$ cat config.mk
export PLATFORM = asap7
export DESIGN_NAME = decode_hazard_ctrl_flat
export DESIGN_NICKNAME = d
export VERILOG_FILES = /design/src/rtl/decode_hazard_ctrl_pkg.sv /design/src/rtl/decode_hazard_ctrl_if.sv /design/src/rtl/decode_hazard_ctrl_sb_counter.sv /design/src/rtl/decode_hazard_ctrl.sv /design/src/flat_wrapper.sv
export SDC_FILE = /design/constraint.sdc
export NUM_CORES = 1
export LEC_CHECK = 0
export BUFFER_PORTS_ARGS = -buffer_cell BUFx2_ASAP7_75t_R
export CELL_PAD_IN_SITES_DETAIL_PLACEMENT = 0
export CELL_PAD_IN_SITES_GLOBAL_PLACEMENT = 2
export CORE_MARGIN = 1
export CORE_UTILIZATION = 38
export CORNER = TC
export DETAILED_ROUTE_END_ITERATION = 16
export PLACE_DENSITY_LB_ADDON = 0.1
export SETUP_SLACK_MARGIN = 10.0
export SYNTH_ARGS = -nofsm -noshare
export SYNTH_HDL_FRONTEND = slang
export SYNTH_HIERARCHICAL = 1
export SYNTH_MINIMUM_KEEP_SIZE = 0
export SYNTH_SLANG_ARGS = --single-unit
$ cat constraint.sdc
# times in ps, capacitances in fF
create_clock -name clk -period 695 [get_ports clk]
set_input_delay 34.75 -clock clk [delete_from_list [all_inputs] [get_ports clk]]
set_output_delay 34.75 -clock clk [all_outputs]
set_load 2 [all_outputs]
$ cat src/rtl/decode_hazard_ctrl_pkg.sv
// decode_pkg: shared sizes, fixed register addresses and the vector-port
// FSM state type for the decode hazard controller.
package decode_pkg;
  localparam int NREG  = 16;              // register count
  localparam int AW    = 4;               // register address width
  localparam int CNT_W = 2;               // in-flight write counter width
  localparam logic [CNT_W-1:0] CNT_MAX = '1;
  localparam logic [AW-1:0] REG_LR = 4'b1110;  // forced on port A by sel_A
  localparam logic [AW-1:0] REG_V  = 4'b1111;  // vector reg, forced on port B by sel_B

  typedef enum logic {V_IDLE, V_HOLD} vstate_t;
endpackage

$ cat src/rtl/decode_hazard_ctrl_if.sv
// decode_hazard_ctrl_if: decode request, scalar/vector writeback and
// scoreboard status signals of the decode hazard controller.
//   master : decode/writeback source (drives id_*, wb_*, wbv_valid/data)
//   slave  : the controller (drives stall/issue, bank enables, status)
interface decode_hazard_ctrl_if;
  import decode_pkg::*;

  logic          id_valid;
  logic [AW-1:0] id_rp;
  logic [AW-1:0] id_rs;
  logic [AW-1:0] id_rd;
  logic          id_sel_A;
  logic          id_sel_B;
  logic          id_use_a;
  logic          id_use_b;
  logic          id_wr_c;
  logic          id_wr_v;
  logic          wb_valid;
  logic [AW-1:0] wb_rg;
  logic          wbv_valid;
  logic [7:0]    wbv_data;
  logic          wbv_ready;
  logic          stall;
  logic          issue;
  logic          WE_C;
  logic          WE_V;
  logic [7:0]    DinV_8bit;
  logic [NREG-1:0] sb_busy;
  logic          sb_err;

  modport master (
    output id_valid, id_rp, id_rs, id_rd, id_sel_A, id_sel_B, id_use_a, id_use_b,
           id_wr_c, id_wr_v, wb_valid, wb_rg, wbv_valid, wbv_data,
    input  wbv_ready, stall, issue, WE_C, WE_V, DinV_8bit, sb_busy, sb_err
  );

  modport slave (
    input  id_valid, id_rp, id_rs, id_rd, id_sel_A, id_sel_B, id_use_a, id_use_b,
           id_wr_c, id_wr_v, wb_valid, wb_rg, wbv_valid, wbv_data,
    output wbv_ready, stall, issue, WE_C, WE_V, DinV_8bit, sb_busy, sb_err
  );
endinterface

$ cat src/rtl/decode_hazard_ctrl_sb_counter.sv
// sb_counter: one scoreboard entry. Up/down counter of in-flight writes.
//   clk, rst_n : clock, async active-low clear
//   inc_i      : writes issued this cycle (0..2)
//   dec_i      : one write retired this cycle
//   cnt_o      : current count
//   udf_o      : pulse, retire seen with nothing in flight (count held at 0)
module sb_counter
  import decode_pkg::*;
(
  input  logic             clk,
  input  logic             rst_n,
  input  logic [1:0]       inc_i,
  input  logic             dec_i,
  output logic [CNT_W-1:0] cnt_o,
  output logic             udf_o
);
  logic [CNT_W-1:0] cnt_q, cnt_d;

  always_comb begin
    cnt_d = cnt_q;
    udf_o = 1'b0;
    // Net change is applied, so an issue and a retire in one cycle cancel.
    if (dec_i && inc_i == 2'd0 && cnt_q == '0)
      udf_o = 1'b1;
    else
      cnt_d = cnt_q + CNT_W'(inc_i) - CNT_W'(dec_i);
  end

  always_ff @(posedge clk or negedge rst_n)
    if (!rst_n) cnt_q <= '0;
    else        cnt_q <= cnt_d;

  assign cnt_o = cnt_q;
endmodule

$ cat src/rtl/decode_hazard_ctrl.sv
// decode_hazard_ctrl: decode issue/stall control plus bank write-port
// arbitration.
//   clk, rst_n : clock, async active-low reset
//   bus        : decode_hazard_ctrl_if.slave
//     id_*      decoded instruction; stall/issue returned combinationally
//     wb_*      scalar writeback -> WE_C, retires cnt[wb_rg]
//     wbv_*     vector result (valid/ready) -> WE_V/DinV_8bit, retires cnt[REG_V]
//     sb_busy   per-register "writes in flight", sb_err sticky underflow
// Scalar writeback always wins reg 15; a colliding vector byte waits in a
// one-entry hold register and the vector source is back-pressured meanwhile.
module decode_hazard_ctrl
  import decode_pkg::*;
(
  input  logic clk,
  input  logic rst_n,
  decode_hazard_ctrl_if.slave bus
);
  localparam int SW = CNT_W + 2;  // headroom for cnt + 2 in the full check

  logic [AW-1:0]                addr_a, addr_b;
  logic [NREG-1:0][CNT_W-1:0]   cnt;
  logic [NREG-1:0][1:0]         req_inc, inc;
  logic [NREG-1:0]              dec, udf, full;
  logic                         hazard, issue_w, we_c, we_v, coll, ready;
  logic [7:0]                   dinv;
  logic                         sb_err_q;
  vstate_t                      vstate_q, vstate_d;
  logic [7:0]                   hold_q, hold_d;

  assign addr_a = bus.id_sel_A ? REG_LR : bus.id_rp;
  assign addr_b = bus.id_sel_B ? REG_V  : bus.id_rs;

  // Per-register increment the instruction would apply. rd==REG_V with both
  // write kinds adds two to the same counter.
  always_comb begin
    for (int i = 0; i < NREG; i++) begin
      req_inc[i] = 2'(bus.id_wr_c && bus.id_rd == AW'(i))
                 + 2'(bus.id_wr_v && REG_V == AW'(i));
      full[i]    = (SW'(cnt[i]) + SW'(req_inc[i])) > SW'(CNT_MAX);
    end
  end

  // Hazards use the registered counts only: a retire takes effect next cycle.
  assign hazard  = (bus.id_use_a && cnt[addr_a] != '0)
                 | (bus.id_use_b && cnt[addr_b] != '0)
                 | (|full);
  assign issue_w = rst_n && bus.id_valid && !hazard;

  assign we_c = rst_n && bus.wb_valid;
  assign coll = bus.wb_valid && bus.wb_rg == REG_V;

  always_comb begin
    for (int i = 0; i < NREG; i++) begin
      inc[i] = issue_w ? req_inc[i] : 2'd0;
      dec[i] = (we_c && bus.wb_rg == AW'(i)) || (we_v && REG_V == AW'(i));
    end
  end

  sb_counter u_cnt [NREG-1:0] (
    .clk   (clk),
    .rst_n (rst_n),
    .inc_i (inc),
    .dec_i (dec),
    .cnt_o (cnt),
    .udf_o (udf)
  );

  // Vector write-port FSM
  always_comb begin
    vstate_d = vstate_q;
    hold_d   = hold_q;
    we_v     = 1'b0;
    dinv     = 8'h00;
    ready    = 1'b0;
    case (vstate_q)
      V_IDLE: begin
        ready = 1'b1;
        if (bus.wbv_valid) begin
          if (!coll) begin
            we_v = 1'b1;
            dinv = bus.wbv_data;
          end else begin
            hold_d   = bus.wbv_data;
            vstate_d = V_HOLD;
          end
        end
      end
      V_HOLD: begin
        if (!coll) begin
          we_v     = 1'b1;
          dinv     = hold_q;
          vstate_d = V_IDLE;
        end
      end
      default: vstate_d = V_IDLE;
    endcase
    // Outputs stay quiet while reset is held.
    if (!rst_n) begin
      we_v  = 1'b0;
      dinv  = 8'h00;
      ready = 1'b0;
    end
  end

  always_ff @(posedge clk or negedge rst_n)
    if (!rst_n) begin
      vstate_q <= V_IDLE;
      hold_q   <= 8'h00;
      sb_err_q <= 1'b0;
    end else begin
      vstate_q <= vstate_d;
      hold_q   <= hold_d;
      if (|udf) sb_err_q <= 1'b1;
    end

  always_comb begin
    for (int i = 0; i < NREG; i++) bus.sb_busy[i] = cnt[i] != '0;
  end

  assign bus.stall     = rst_n && bus.id_valid && hazard;
  assign bus.issue     = issue_w;
  assign bus.WE_C      = we_c;
  assign bus.WE_V      = we_v;
  assign bus.DinV_8bit = dinv;
  assign bus.wbv_ready = ready;
  assign bus.sb_err    = sb_err_q;
endmodule

$ cat src/flat_wrapper.sv
// flat-port wrapper written by rule: the top's interface ports become plain ports
module decode_hazard_ctrl_flat import decode_pkg::*;
  (clk, rst_n, bus_id_valid, bus_id_rp, bus_id_rs, bus_id_rd, bus_id_sel_A, bus_id_sel_B, bus_id_use_a, bus_id_use_b, bus_id_wr_c, bus_id_wr_v, bus_wb_valid, bus_wb_rg, bus_wbv_valid, bus_wbv_data, bus_wbv_ready, bus_stall, bus_issue, bus_WE_C, bus_WE_V, bus_DinV_8bit, bus_sb_busy, bus_sb_err);
  decode_hazard_ctrl_if bus_i ();
  input  logic clk;
  input  logic rst_n;
  input wire logic [$bits(bus_i.id_valid)-1:0] bus_id_valid;
  input wire logic [$bits(bus_i.id_rp)-1:0] bus_id_rp;
  input wire logic [$bits(bus_i.id_rs)-1:0] bus_id_rs;
  input wire logic [$bits(bus_i.id_rd)-1:0] bus_id_rd;
  input wire logic [$bits(bus_i.id_sel_A)-1:0] bus_id_sel_A;
  input wire logic [$bits(bus_i.id_sel_B)-1:0] bus_id_sel_B;
  input wire logic [$bits(bus_i.id_use_a)-1:0] bus_id_use_a;
  input wire logic [$bits(bus_i.id_use_b)-1:0] bus_id_use_b;
  input wire logic [$bits(bus_i.id_wr_c)-1:0] bus_id_wr_c;
  input wire logic [$bits(bus_i.id_wr_v)-1:0] bus_id_wr_v;
  input wire logic [$bits(bus_i.wb_valid)-1:0] bus_wb_valid;
  input wire logic [$bits(bus_i.wb_rg)-1:0] bus_wb_rg;
  input wire logic [$bits(bus_i.wbv_valid)-1:0] bus_wbv_valid;
  input wire logic [$bits(bus_i.wbv_data)-1:0] bus_wbv_data;
  output wire logic [$bits(bus_i.wbv_ready)-1:0] bus_wbv_ready;
  output wire logic [$bits(bus_i.stall)-1:0] bus_stall;
  output wire logic [$bits(bus_i.issue)-1:0] bus_issue;
  output wire logic [$bits(bus_i.WE_C)-1:0] bus_WE_C;
  output wire logic [$bits(bus_i.WE_V)-1:0] bus_WE_V;
  output wire logic [$bits(bus_i.DinV_8bit)-1:0] bus_DinV_8bit;
  output wire logic [$bits(bus_i.sb_busy)-1:0] bus_sb_busy;
  output wire logic [$bits(bus_i.sb_err)-1:0] bus_sb_err;
  assign bus_i.id_valid = bus_id_valid;
  assign bus_i.id_rp = bus_id_rp;
  assign bus_i.id_rs = bus_id_rs;
  assign bus_i.id_rd = bus_id_rd;
  assign bus_i.id_sel_A = bus_id_sel_A;
  assign bus_i.id_sel_B = bus_id_sel_B;
  assign bus_i.id_use_a = bus_id_use_a;
  assign bus_i.id_use_b = bus_id_use_b;
  assign bus_i.id_wr_c = bus_id_wr_c;
  assign bus_i.id_wr_v = bus_id_wr_v;
  assign bus_i.wb_valid = bus_wb_valid;
  assign bus_i.wb_rg = bus_wb_rg;
  assign bus_i.wbv_valid = bus_wbv_valid;
  assign bus_i.wbv_data = bus_wbv_data;
  assign bus_wbv_ready = bus_i.wbv_ready;
  assign bus_stall = bus_i.stall;
  assign bus_issue = bus_i.issue;
  assign bus_WE_C = bus_i.WE_C;
  assign bus_WE_V = bus_i.WE_V;
  assign bus_DinV_8bit = bus_i.DinV_8bit;
  assign bus_sb_busy = bus_i.sb_busy;
  assign bus_sb_err = bus_i.sb_err;
  decode_hazard_ctrl u_core (.clk(clk), .rst_n(rst_n), .bus(bus_i));
endmodule
* Yosys cells after proc, flatten, opt, wreduce, memory -nomap -nowiden
Cells that the tools add are included.
** Operators by class
- Order comparisons :: 18
- Muxes and demuxes :: 52
- Add/sub/neg operators :: 49
- Bitwise gates (word level) :: 3
- Equality and inequality tests :: 30
- Reductions and logical operators :: 128
** Operator list (number)
- $logic_and 1x1->1 :: 71
- $eq 4x4->1 const B :: 16
- $gt 4x2->1 const B :: 16
- $logic_not 2->1 :: 32
- $add 2x1->3 :: 15
- $mux 1 :: 38
- $reduce_bool 2->1 :: 18
- $add 2x2->2 :: 16
- $eq 4x3->1 const B :: 8
- $mux 8 :: 4
- $reduce_or 16->1 :: 2
- $sub 2x1->2 :: 16
- $bmux 2 s4 :: 2
- $eq 4x2->1 const B :: 4
- $pmux 8 s2 :: 1
- $lt 4x5->1 const B :: 2
- $eq 4x1->1 const B :: 2
- $logic_not 4->1 :: 2
- $mux 4 :: 2
- $mux 2 :: 3
- $pmux 1 s2 :: 2
- $add 2x2->3 :: 1
- $reduce_and 3->1 :: 1
- $add 1x1->2 :: 1
- 4 further kinds :: 5
** Word-level totals
- Register bits :: 42

* Depth between registers and ports, before layout
Gate-level depths: netlist (run 1).
- Depth in word-level cells :: 15
- Mapped depth :: 16
- Mapped depth without buffers :: 14

* Cells and area by module
The synthesis (run 1) kept the hierarchy.
** By module, submodules not included
- sb_counter :: times used 16, area an instance 2.756 µm², cells each 23, sequential area each 0.758 µm²
- decode_hazard_ctrl :: times used 1, area an instance 25.938 µm², cells each 251, sequential area each 3.791 µm²

* Worst setup path before layout (run 1)
No wires, ideal clock.
- Path type :: register to register
- Start :: reg u_core.u_cnt[11].cnt_q[0]
- End :: reg u_core.sb_err_q (netlist: u_core/bus.sb_err)
- Clock period less this slack :: 582.2 ps
- Cell stages (with the launch flop) :: 17
- Arrival time :: 573.8 ps
- Slack :: 112.8 ps
- Cells stage by stage :: DFFASRHQNx1 INVx5 OR2x2 BUFx6f OR3x1 OA211x2 OA211x2 OR4x1 AOI211x1 BUFx6f AND3x2 OR4x1 NOR2x1 OR4x1 OR5x1 OR4x1 OR4x1
** RTL lines
- start: declaration :: RTL line decode_hazard_ctrl_sb_counter.sv:17 : logic [CNT_W-1:0] cnt_q, cnt_d;
- start signal: assignment :: RTL line decode_hazard_ctrl_sb_counter.sv:31 : else cnt_q <= cnt_d;
- end signal: assignment :: RTL line decode_hazard_ctrl.sv:109 : sb_err_q <= 1'b0;
- end signal: assignment :: RTL line decode_hazard_ctrl.sv:113 : if (|udf) sb_err_q <= 1'b1;
- end: declaration :: RTL line decode_hazard_ctrl.sv:26 : logic sb_err_q;

==> results of run 1 <==
where the power goes:
part	leakage (uW)	switching, uW	internal [uW]
Sequential	0.00755	42.3	110
Clock	0.000878	27.7	15.1
Combinational	0.0537	121	118
Total	0.0621	191	243
kinds of logic (layout without fill, tap and decap cells):
family,Yosys count,count (layout),synth area share
AO/OA/AOI/OAI,128,128,0.209
flip-flops,42,42,0.227
XOR/XNOR,17,17,0.0389
buffers and inverters,121,180,0.108
AND/OR/NAND/NOR,292,292,0.404
adder cells (fa/ha/maj),1,1,0.00187
other,18,132,0.0112
worst paths after layout:
check                                         start                  endpoint  slack, ps  cells after the start
setup / recovery           u_core/u_cnt[3]/cnt_o[0]         u_core/bus.sb_err        101                     14
hold / removal                                rst_n  u_core/u_cnt[3]/cnt_o[1]          3                      2
setup reg to reg           u_core/u_cnt[3]/cnt_o[0]         u_core/bus.sb_err        101                     14
hold reg to reg                    u_core/hold_q[2]          u_core/hold_q[2]         77                      2
max in group asynchronous                     rst_n  u_core/u_cnt[8]/cnt_o[0]        587                      3
min in group clk                    bus_wbv_data[2]          u_core/hold_q[2]          4                      4
routing by layer:
metal | up-vias | share of wire | track usage
M5 | 0 | 0.016 | 0.0168
M6 | 0 | 0 | 0
M7 | - | 0 | 0
M1 | 2518 | - | -
M3 | 369 | 0.48 | 0.179
M2 | 3618 | 0.41 | 0.216
M4 | 33 | 0.093 | 0.0291
through the flow:
step | std cells | area (um2) | worst slack, ps | hold slack [ps] | utilization
2_1_floorplan | 733 | 75.0 | 113 | 13.6 | -
3_3_place_gp | 874 | 80.6 | 117 | 55.6 | 0.451
3_5_place_dp | 874 | 80.6 | 113 | 56.3 | 0.451
4_1_cts | 890 | 81.9 | 107 | 1.69 | 0.459
5_1_grt | 890 | 81.9 | 89.2 | 1.91 | 0.459
6_report | 890 | 81.9 | 101 | 3.00 | 0.459
area by class of cell:
| type | count | area, um2 |
|---|---|---|
| Clock inverter | 3 | 0.248 |
| Fill cell | 1017 | 96.7 |
| Timing Repair Buffer | 74 | 5.42 |
| Tie cell | 132 | 5.77 |
| Sequential cell | 42 | 15.9 |
| Tap cell | 98 | 2.86 |
| Inverter | 98 | 5.45 |
| Clock buffer | 5 | 0.510 |
| Multi-Input combinational cell | 438 | 45.8 |
Yosys cell counts (all sizes together):
cell | number | share of area
INV | 98 | 0.078
AO32 | 1 | 0.0017
NAND2 | 4 | 0.0050
OA211 | 63 | 0.10
BUF | 23 | 0.030
OR5 | 20 | 0.037
OR2 | 16 | 0.020
OR3 | 13 | 0.016
MAJ | 1 | 0.0019
OA21 | 15 | 0.022
AND3 | 84 | 0.11
AND2 | 14 | 0.017
OR4 | 60 | 0.087
AND4 | 40 | 0.062
TIEHI | 17 | 0.011
NOR2 | 39 | 0.049
AOI211 | 1 | 0.0025
OA22 | 16 | 0.033
TIELO | 1 | 0.00062
AO33 | 4 | 0.0083
AO222 | 1 | 0.0025
XOR2 | 1 | 0.0023
AO21 | 27 | 0.034
DFFASRHQN | 42 | 0.23
AND5 | 2 | 0.0033
XNOR2 | 16 | 0.037
flip-flops by register name (all words and copies together), names as in the netlist:
| register | count |
|---|---|
| u_core/bus.sb_err | 1 |
| u_core/hold_q | 8 |
| u_core/u_cnt/cnt_o | 32 |
| u_core/vstate_q | 1 |
repair_timing:
item,4_1_cts,5_1_grt
resized for setup,0,0
setup buffers,0,0
hold buffers,8,0
hold endpoints to repair,21,0
==> summary.md, run 1 <==
| Metric | Value |
|---|---|
| Initial Utilization | `0.392` |
| Commonest cells after routing, fill and taps aside | `TIELOx1 (90), AND3x1 (75), BUFx2 (72), INVx1 (66), OA211x2 (63)` |
| Fmax | `1680 MHz` |
| Tot GR Track Use | `0.0907` |
| Final setup fails | `0` |
| Peak supply drop | `0.00115 V` |
| Row count | `49` |
| Core area | `179 um2` |
| Crit. End Element | `flip-flop` |
| Commonest non-fill, non-tap cell in the layout | `TIELOx1` |
| First-pass GRT wire length | `2850 um` |
| Wire per inst | `2.08 um` |
| WP data required | `751 ps` |
| Hold Fails Final Rpt | `0` |
| Cell mode on critical path | `OR4x1` |
| Total CTS buffers | `5` |
| Vias post-DR | `6538` |
| Root Driver | `BUFx4` |
| Min cycle time layout | `594 ps` |
| Total power | `435 uW` |
| CP peak stage delay | `84 ps` |
| Area grow syn2layout | `17.0%` |
| Maximum buffer depth of the clock tree | `2` |
| Avg Inst Size Synth | `0.113 um2` |
| Vias per std cell | `7.35` |
| Clk pin slew, worst setup/hold paths | `27 ps` |
| Startpoint types | `flip-flop` |
| Nets@finish | `826` |
| RSZ-0062 raised after global routing | `no` |
| Clk Latency, worst-skew pair | `60 ps` |
| Die Width | `15.6 um` |
| Yosys warning count | `49` |
| Setup CP Type | `flip-flop to flip-flop` |
| Ant. Diodes | `0` |
| Grt total ovfl | `0` |
| Rel. slew slack | `0.447` |
| Post-DP HPWL | `1440 um` |
| Slew @ Worst Pin | `177 ps` |
| Lkg Pwr | `0.0621 uW` |
| Delay-heaviest family, CP | `simple AND/OR/NAND/NOR gates` |
| Worst min-delay path class | `primary input to async pin` |
| Cell area after synthesis | `70.0 um2` |
| # DRC | `0` |
| Clk sink count | `42` |
| Final period utilization | `0.854` |
| IO Port Bufs | `64` |
| Clock skew | `4.38 ps` |
| Top Ports | `65` |
| Final count of pins violating max slew | `0` |
| CTS tree | `done` |
| Cells after synthesis | `619` |
| Pwr Density | `5300 mW/mm2` |
| CP Data Arrival Time | `649 ps` |
| Yosys reg bits | `42` |
| Setup_tns | `0 ps` |
| M3 WL | `883 um` |
| CP bufs+invs | `1` |
| Crit Path Max Fanout | `9` |
| Slowest cell on the critical path | `DFFASRHQNx1` |
| Drt first pass iters | `4` |
| Routed wire length | `1850 um` |
| WL M4 | `173 um` |
| Routability cong. | `0.620` |
| Routed M2 length | `764 um` |
| Register area share after synthesis | `0.227` |
| Status | `finished clean` |
| Total number of H-tree levels | `2` |
| Share of cells above drive strength 1 | `0.384` |
| Routed Antenna Nets | `0` |
| Die Area | `243 um2` |
| Largest net degree at the start of global routing | `33` |
| Detailed Route Iter0 Violations | `185` |
| Total of max-cap violations | `0` |
| Library cells used by synthesis | `33` |
| Cell Chain, Critical Path | `INVx5, OR2x2, OR3x1, OA211x2, OR5x1, AND3x1, AOI211x1, AND5x1, OR4x1, NOR2x1, OR4x1, OR5x1, OR4x1, OR4x1` |
| Vias in the first global route | `5782` |
| Chip height | `15.6 um` |
Power figures use the tool's default switching activity.
==> inputs of run 2 (changes only) <==
--- a/config.mk
+++ b/config.mk
@@ -13,6 +13,7 @@
 export CORNER = TC
 export DETAILED_ROUTE_END_ITERATION = 16
 export PLACE_DENSITY_LB_ADDON = 0.1
+export RECOVER_POWER = 50
 export SETUP_SLACK_MARGIN = 10.0
 export SYNTH_ARGS = -nofsm -noshare
 export SYNTH_HDL_FRONTEND = slang
==> summary.md, run 2 (synthesized netlist as in run 1, its figures left out) <==
| Metric | Value |
|---|---|
| Final setup fails | `0` |
| Routed wire length | `1850 um` |
| Pwr Density | `5290 mW/mm2` |
| Commonest non-fill, non-tap cell in the layout | `TIELOx1` |
| Share of total power in the clock network | `0.098` |
| Startpoint types | `flip-flop` |
| Largest net degree at the start of global routing | `33` |
| Die Area | `243 um2` |
| Sw Ratio | `0.439` |
| CP Data Arrival Time | `648 ps` |
| Post-route cell area | `81.8 um2` |
| Final count of pins violating max slew | `0` |
| Commonest cells after routing, fill and taps aside | `TIELOx1 (90), AND3x1 (75), BUFx2 (73), INVx1 (68), OA211x2 (63)` |
| Die Width | `15.6 um` |
| Post-DP HPWL | `1440 um` |
| Cts-stage hold buffer count | `8` |
| IO Port Bufs | `64` |
| Hold Fails Final Rpt | `0` |
| First-pass GRT wire length | `2850 um` |
| RSZ-0062 raised after global routing | `no` |
| Final period utilization | `0.853` |
| Setup_tns | `0 ps` |
| CTS resizes | `0` |
| Fmax | `1690 MHz` |
| Routed Antenna Nets | `0` |
| Total power | `432 uW` |
| Row count | `49` |
| Setup Fix Bufs, Post-CTS | `0` |
| WP data required | `750 ps` |
| Total of max-cap violations | `0` |
| Root Driver | `BUFx4` |
| Final Util | `0.458` |
| Clock skew | `4.04 ps` |
| Detailed Route Iter0 Violations | `195` |
| P_sw | `190 uW` |
| Vias in the first global route | `5782` |
| Clk pin slew, worst setup/hold paths | `27 ps` |
| Core area | `179 um2` |
| Total CTS buffers | `5` |
| Wire per inst | `2.08 um` |
| Tot GR Track Use | `0.0907` |
| Peak supply drop | `0.00114 V` |
| Status | `finished clean` |
| Slew @ Worst Pin | `176 ps` |
| Grt total ovfl | `0` |
| P_int | `243 uW` |
| # DRC | `0` |
| Logic gate share of total power | `0.553` |
| Nets@finish | `826` |
| Total number of H-tree levels | `2` |
| Initial Utilization | `0.392` |
| Routability cong. | `0.620` |
| Ant. Diodes | `0` |
| Max reg flops | `32` |
| Area after DPL | `80.6 um2` |
| Worst min-delay path class | `primary input to async pin` |
| Lkg Pwr | `0.0619 uW` |
| Vias per std cell | `7.25` |
| Top Ports | `65` |
| Min cycle time layout | `593 ps` |
| Sequential Power Share | `0.349` |
| Crit Path Max Fanout | `9` |
| Chip height | `15.6 um` |
| Clk Latency, worst-skew pair | `60 ps` |
| Maximum buffer depth of the clock tree | `2` |
| Clk sink count | `42` |
| Drt first pass iters | `4` |
| Setup CP Type | `flip-flop to flip-flop` |
| Rel. slew slack | `0.449` |
| Crit. End Element | `flip-flop` |
| Area grow syn2layout | `16.8%` |
| Vias post-DR | `6449` |
| Share of cells above drive strength 1 | `0.381` |
| CTS tree | `done` |
## run 2: area by class of cell
type                            instances  area (um2)
Tie cell                              132        5.77
Inverter                               98        5.34
Clock inverter                          3       0.248
Timing Repair Buffer                   74        5.41
Fill cell                            1020        96.8
Sequential cell                        42        15.9
Clock buffer                            5       0.510
Multi-Input combinational cell        438        45.8
Tap cell                               98        2.86
## run 2: path summary, 6_finish.rpt
kind,start,endpoint,slack [ps],cells past startpoint
hold / removal,rst_n,u_core/u_cnt[3]/cnt_o[1],4,2
setup / recovery,u_core/u_cnt[3]/cnt_o[0],u_core/bus.sb_err,102,14
max in group asynchronous,rst_n,u_core/u_cnt[8]/cnt_o[0],567,3
hold reg to reg,u_core/hold_q[2],u_core/hold_q[2],77,2
setup reg to reg,u_core/u_cnt[3]/cnt_o[0],u_core/bus.sb_err,102,14
min in group clk,bus_wbv_data[2],u_core/hold_q[2],5,4
## run 2: worst max-delay path, stage by stage, from the launching register on
cell and delay (ps):
DFFASRHQNx1 84, INVx5 17, OR2x2 31, OR3x1 30, OA211x2 35, OR5x1 47
AND3x1 20, AOI211x1 52, AND5x1 63, OR4x1 29, NOR2x1 11, OR4x1 37
OR5x1 50, OR4x1 39, OR4x1 39
## run 2: routing by layer
metal	track usage	wire (um)	up-vias
M1	-	-	2518
M2	0.216	760	3550
M3	0.179	880	356
M4	0.0291	178	25
M5	0.0168	29	0
M6	0	0	0
M7	0	0	-
## run 2: power groups by stage
stage               Sequential (uW)  Combinational [uW]  Clock, uW
floorplan                       150                 208          0
detailed placement              154                 238          0
global placement                153                 237          0
CTS                             152                 239       43.8
finish                          151                 239       42.6
global route                    153                 251       45.9
## run 2: stage by stage
stage | hold WS (ps) | worst slack, ps | std cells
after floorplan | 13.6 | 113 | 733
after global placement | 55.6 | 117 | 874
after detailed placement | 56.3 | 113 | 874
after CTS | 1.69 | 107 | 890
after global routing | 1.80 | 89.2 | 890
final | 3.84 | 102 | 890
==> inputs of run 3 (changes only) <==
--- a/config.mk
+++ b/config.mk
@@ -12,6 +12,7 @@
 export CORE_UTILIZATION = 38
 export CORNER = TC
 export DETAILED_ROUTE_END_ITERATION = 16
+export MAX_ROUTING_LAYER = M5
 export PLACE_DENSITY_LB_ADDON = 0.1
 export RECOVER_POWER = 50
 export SETUP_SLACK_MARGIN = 10.0
==> summary.md, run 3 (synthesized netlist as in run 1, its figures left out) <==
| Metric | Value |
|---|---|
| Post-DP HPWL | `1450 um` |
| Top Ports | `65` |
| Initial Utilization | `0.392` |
| Core area | `179 um2` |
| Row count | `49` |
| Cell Chain, Critical Path | `INVx5, OR2x2, OR3x1, OA211x2, OR5x1, AND3x1, AOI211x1, AND5x1, OR4x1, NOR2x1, OR4x1, OR5x1, OR4x1, OR4x1` |
| Crit Path Max Fanout | `9` |
| Largest net degree at the start of global routing | `33` |
| Vias post-DR | `6460` |
| Die Width | `15.6 um` |
| Setup_tns | `0 ps` |
| CP Data Arrival Time | `651 ps` |
| Post-route cell area | `81.8 um2` |
| Hold Fails Final Rpt | `0` |
| Routed wire length | `1850 um` |
| Die Area | `243 um2` |
| Grt total ovfl | `0` |
| Fmax | `1680 MHz` |
| Min cycle time layout | `597 ps` |
| # DRC | `0` |
| Wire per inst | `2.08 um` |
| Routability cong. | `0.693` |
| Slew @ Worst Pin | `171 ps` |
| Total CTS buffers | `5` |
| Maximum buffer depth of the clock tree | `2` |
| Area grow syn2layout | `16.7%` |
| Commonest non-fill, non-tap cell in the layout | `TIELOx1` |
| RSZ-0062 raised after global routing | `no` |
| CTS tree | `done` |
| Total number of H-tree levels | `2` |
| Max reg flops | `32` |
| Status | `finished clean` |
| First-pass GRT wire length | `2850 um` |
| Pwr Density | `5290 mW/mm2` |
| Clk pin slew, worst setup/hold paths | `28 ps` |
| Peak supply drop | `0.00109 V` |
| Vias in the first global route | `5751` |
| WP data required | `749 ps` |
| Root Driver | `BUFx4` |
| Cell mode on critical path | `OR4x1` |
| Area after DPL | `80.6 um2` |
| Ant. Diodes | `0` |
| Chip height | `15.6 um` |
| Total of max-cap violations | `0` |
| Commonest cells after routing, fill and taps aside | `TIELOx1 (90), AND3x1 (75), BUFx2 (73), INVx1 (69), OA211x2 (63)` |
| Startpoint types | `flip-flop` |
| Tot GR Track Use | `0.117` |
| IO Port Bufs | `64` |
| Routed Antenna Nets | `0` |
| Final setup fails | `0` |
| Clk sink count | `42` |
| Vias per std cell | `7.26` |
| Drt first pass iters | `4` |
| Crit. End Element | `flip-flop` |
| Clock skew | `4.20 ps` |
| Setup CP Type | `flip-flop to flip-flop` |
| CP peak stage delay | `84 ps` |
| Slowest cell on the critical path | `DFFASRHQNx1` |
| CTS resizes | `0` |
| Detailed Route Iter0 Violations | `208` |
| Lkg Pwr | `0.0618 uW` |
| Final count of pins violating max slew | `0` |
| Rel. slew slack | `0.466` |
| Final period utilization | `0.858` |
| Clk Latency, worst-skew pair | `60 ps` |
| Nets@finish | `826` |
| Share of cells above drive strength 1 | `0.380` |
| Worst min-delay path class | `primary input to async pin` |
==> run 3: cell count changes in the layout (fill, tap and decap cells not counted) <==
cell,previous run,this run
INVx1,68,69
INVx5,14,13
==> run 3: final timing paths <==
| path | from | endpoint | slack, ps | depth (start not counted) |
|---|---|---|---|---|
| hold / removal | rst_n | u_core/u_cnt[3]/cnt_o[1] | 3 | 2 |
| setup / recovery | u_core/u_cnt[3]/cnt_o[0] | u_core/bus.sb_err | 98 | 14 |
| max in group asynchronous | rst_n | u_core/u_cnt[9]/cnt_o[0] | 563 | 3 |
| hold reg to reg | u_core/hold_q[2] | u_core/hold_q[2] | 76 | 2 |
| min in group clk | bus_wbv_data[2] | u_core/hold_q[2] | 5 | 4 |
| setup reg to reg | u_core/u_cnt[3]/cnt_o[0] | u_core/bus.sb_err | 98 | 14 |
==> run 3: timing repair <==
item,CTS,global route
setup buffers,0,0
hold buffers,8,0
hold endpoints to repair,21,0
==> run 3: worst max-delay path, delay by kind of cell (launching register included) <==
kind | cells | cell delay [ps]
simple gates | 11 | 397
flops | 1 | 84
buf+inv | 1 | 16
compound gates | 2 | 89
==> run 3: report_power, final <==
| part | leakage [uW] | switching [uW] | internal (uW) |
|---|---|---|---|
| sequential | 0.00755 | 40.3 | 110 |
| combinational | 0.0534 | 122 | 117 |
| clock | 0.000878 | 27.6 | 15.1 |
| total | 0.0618 | 190 | 242 |
==> run 3: layout make-up <==
| type | instances | area, um2 |
|---|---|---|
| inverters | 98 | 5.28 |
| flip-flops and latches | 42 | 15.9 |
| clock buffers | 5 | 0.510 |
| clock inverters | 3 | 0.248 |
| tie cells | 132 | 5.77 |
| fillers | 1037 | 96.9 |
| repair buffers | 74 | 5.41 |
| multi-input cells | 438 | 45.8 |
| well taps | 98 | 2.86 |
==> run 3: metal layers <==
layer	GRT usage	up-vias	routed length (um)
M2	0.221	3557	801
M5	0.0149	0	29
M7	-	-	0
M1	-	2518	-
M4	0.0199	30	138
M3	0.179	355	879
M6	-	0	0
==> run 3: metrics by stage <==
stage	util	instances	hold slack [ps]	power, uW	worst slack, ps
2_1_floorplan	-	733	13.6	357	113
3_3_place_gp	0.451	874	55.7	391	115
3_5_place_dp	0.451	874	54.4	393	111
4_1_cts	0.459	890	0.541	435	105
5_1_grt	0.458	890	1.82	450	82.8
6_report	0.458	890	3.08	433	98.4
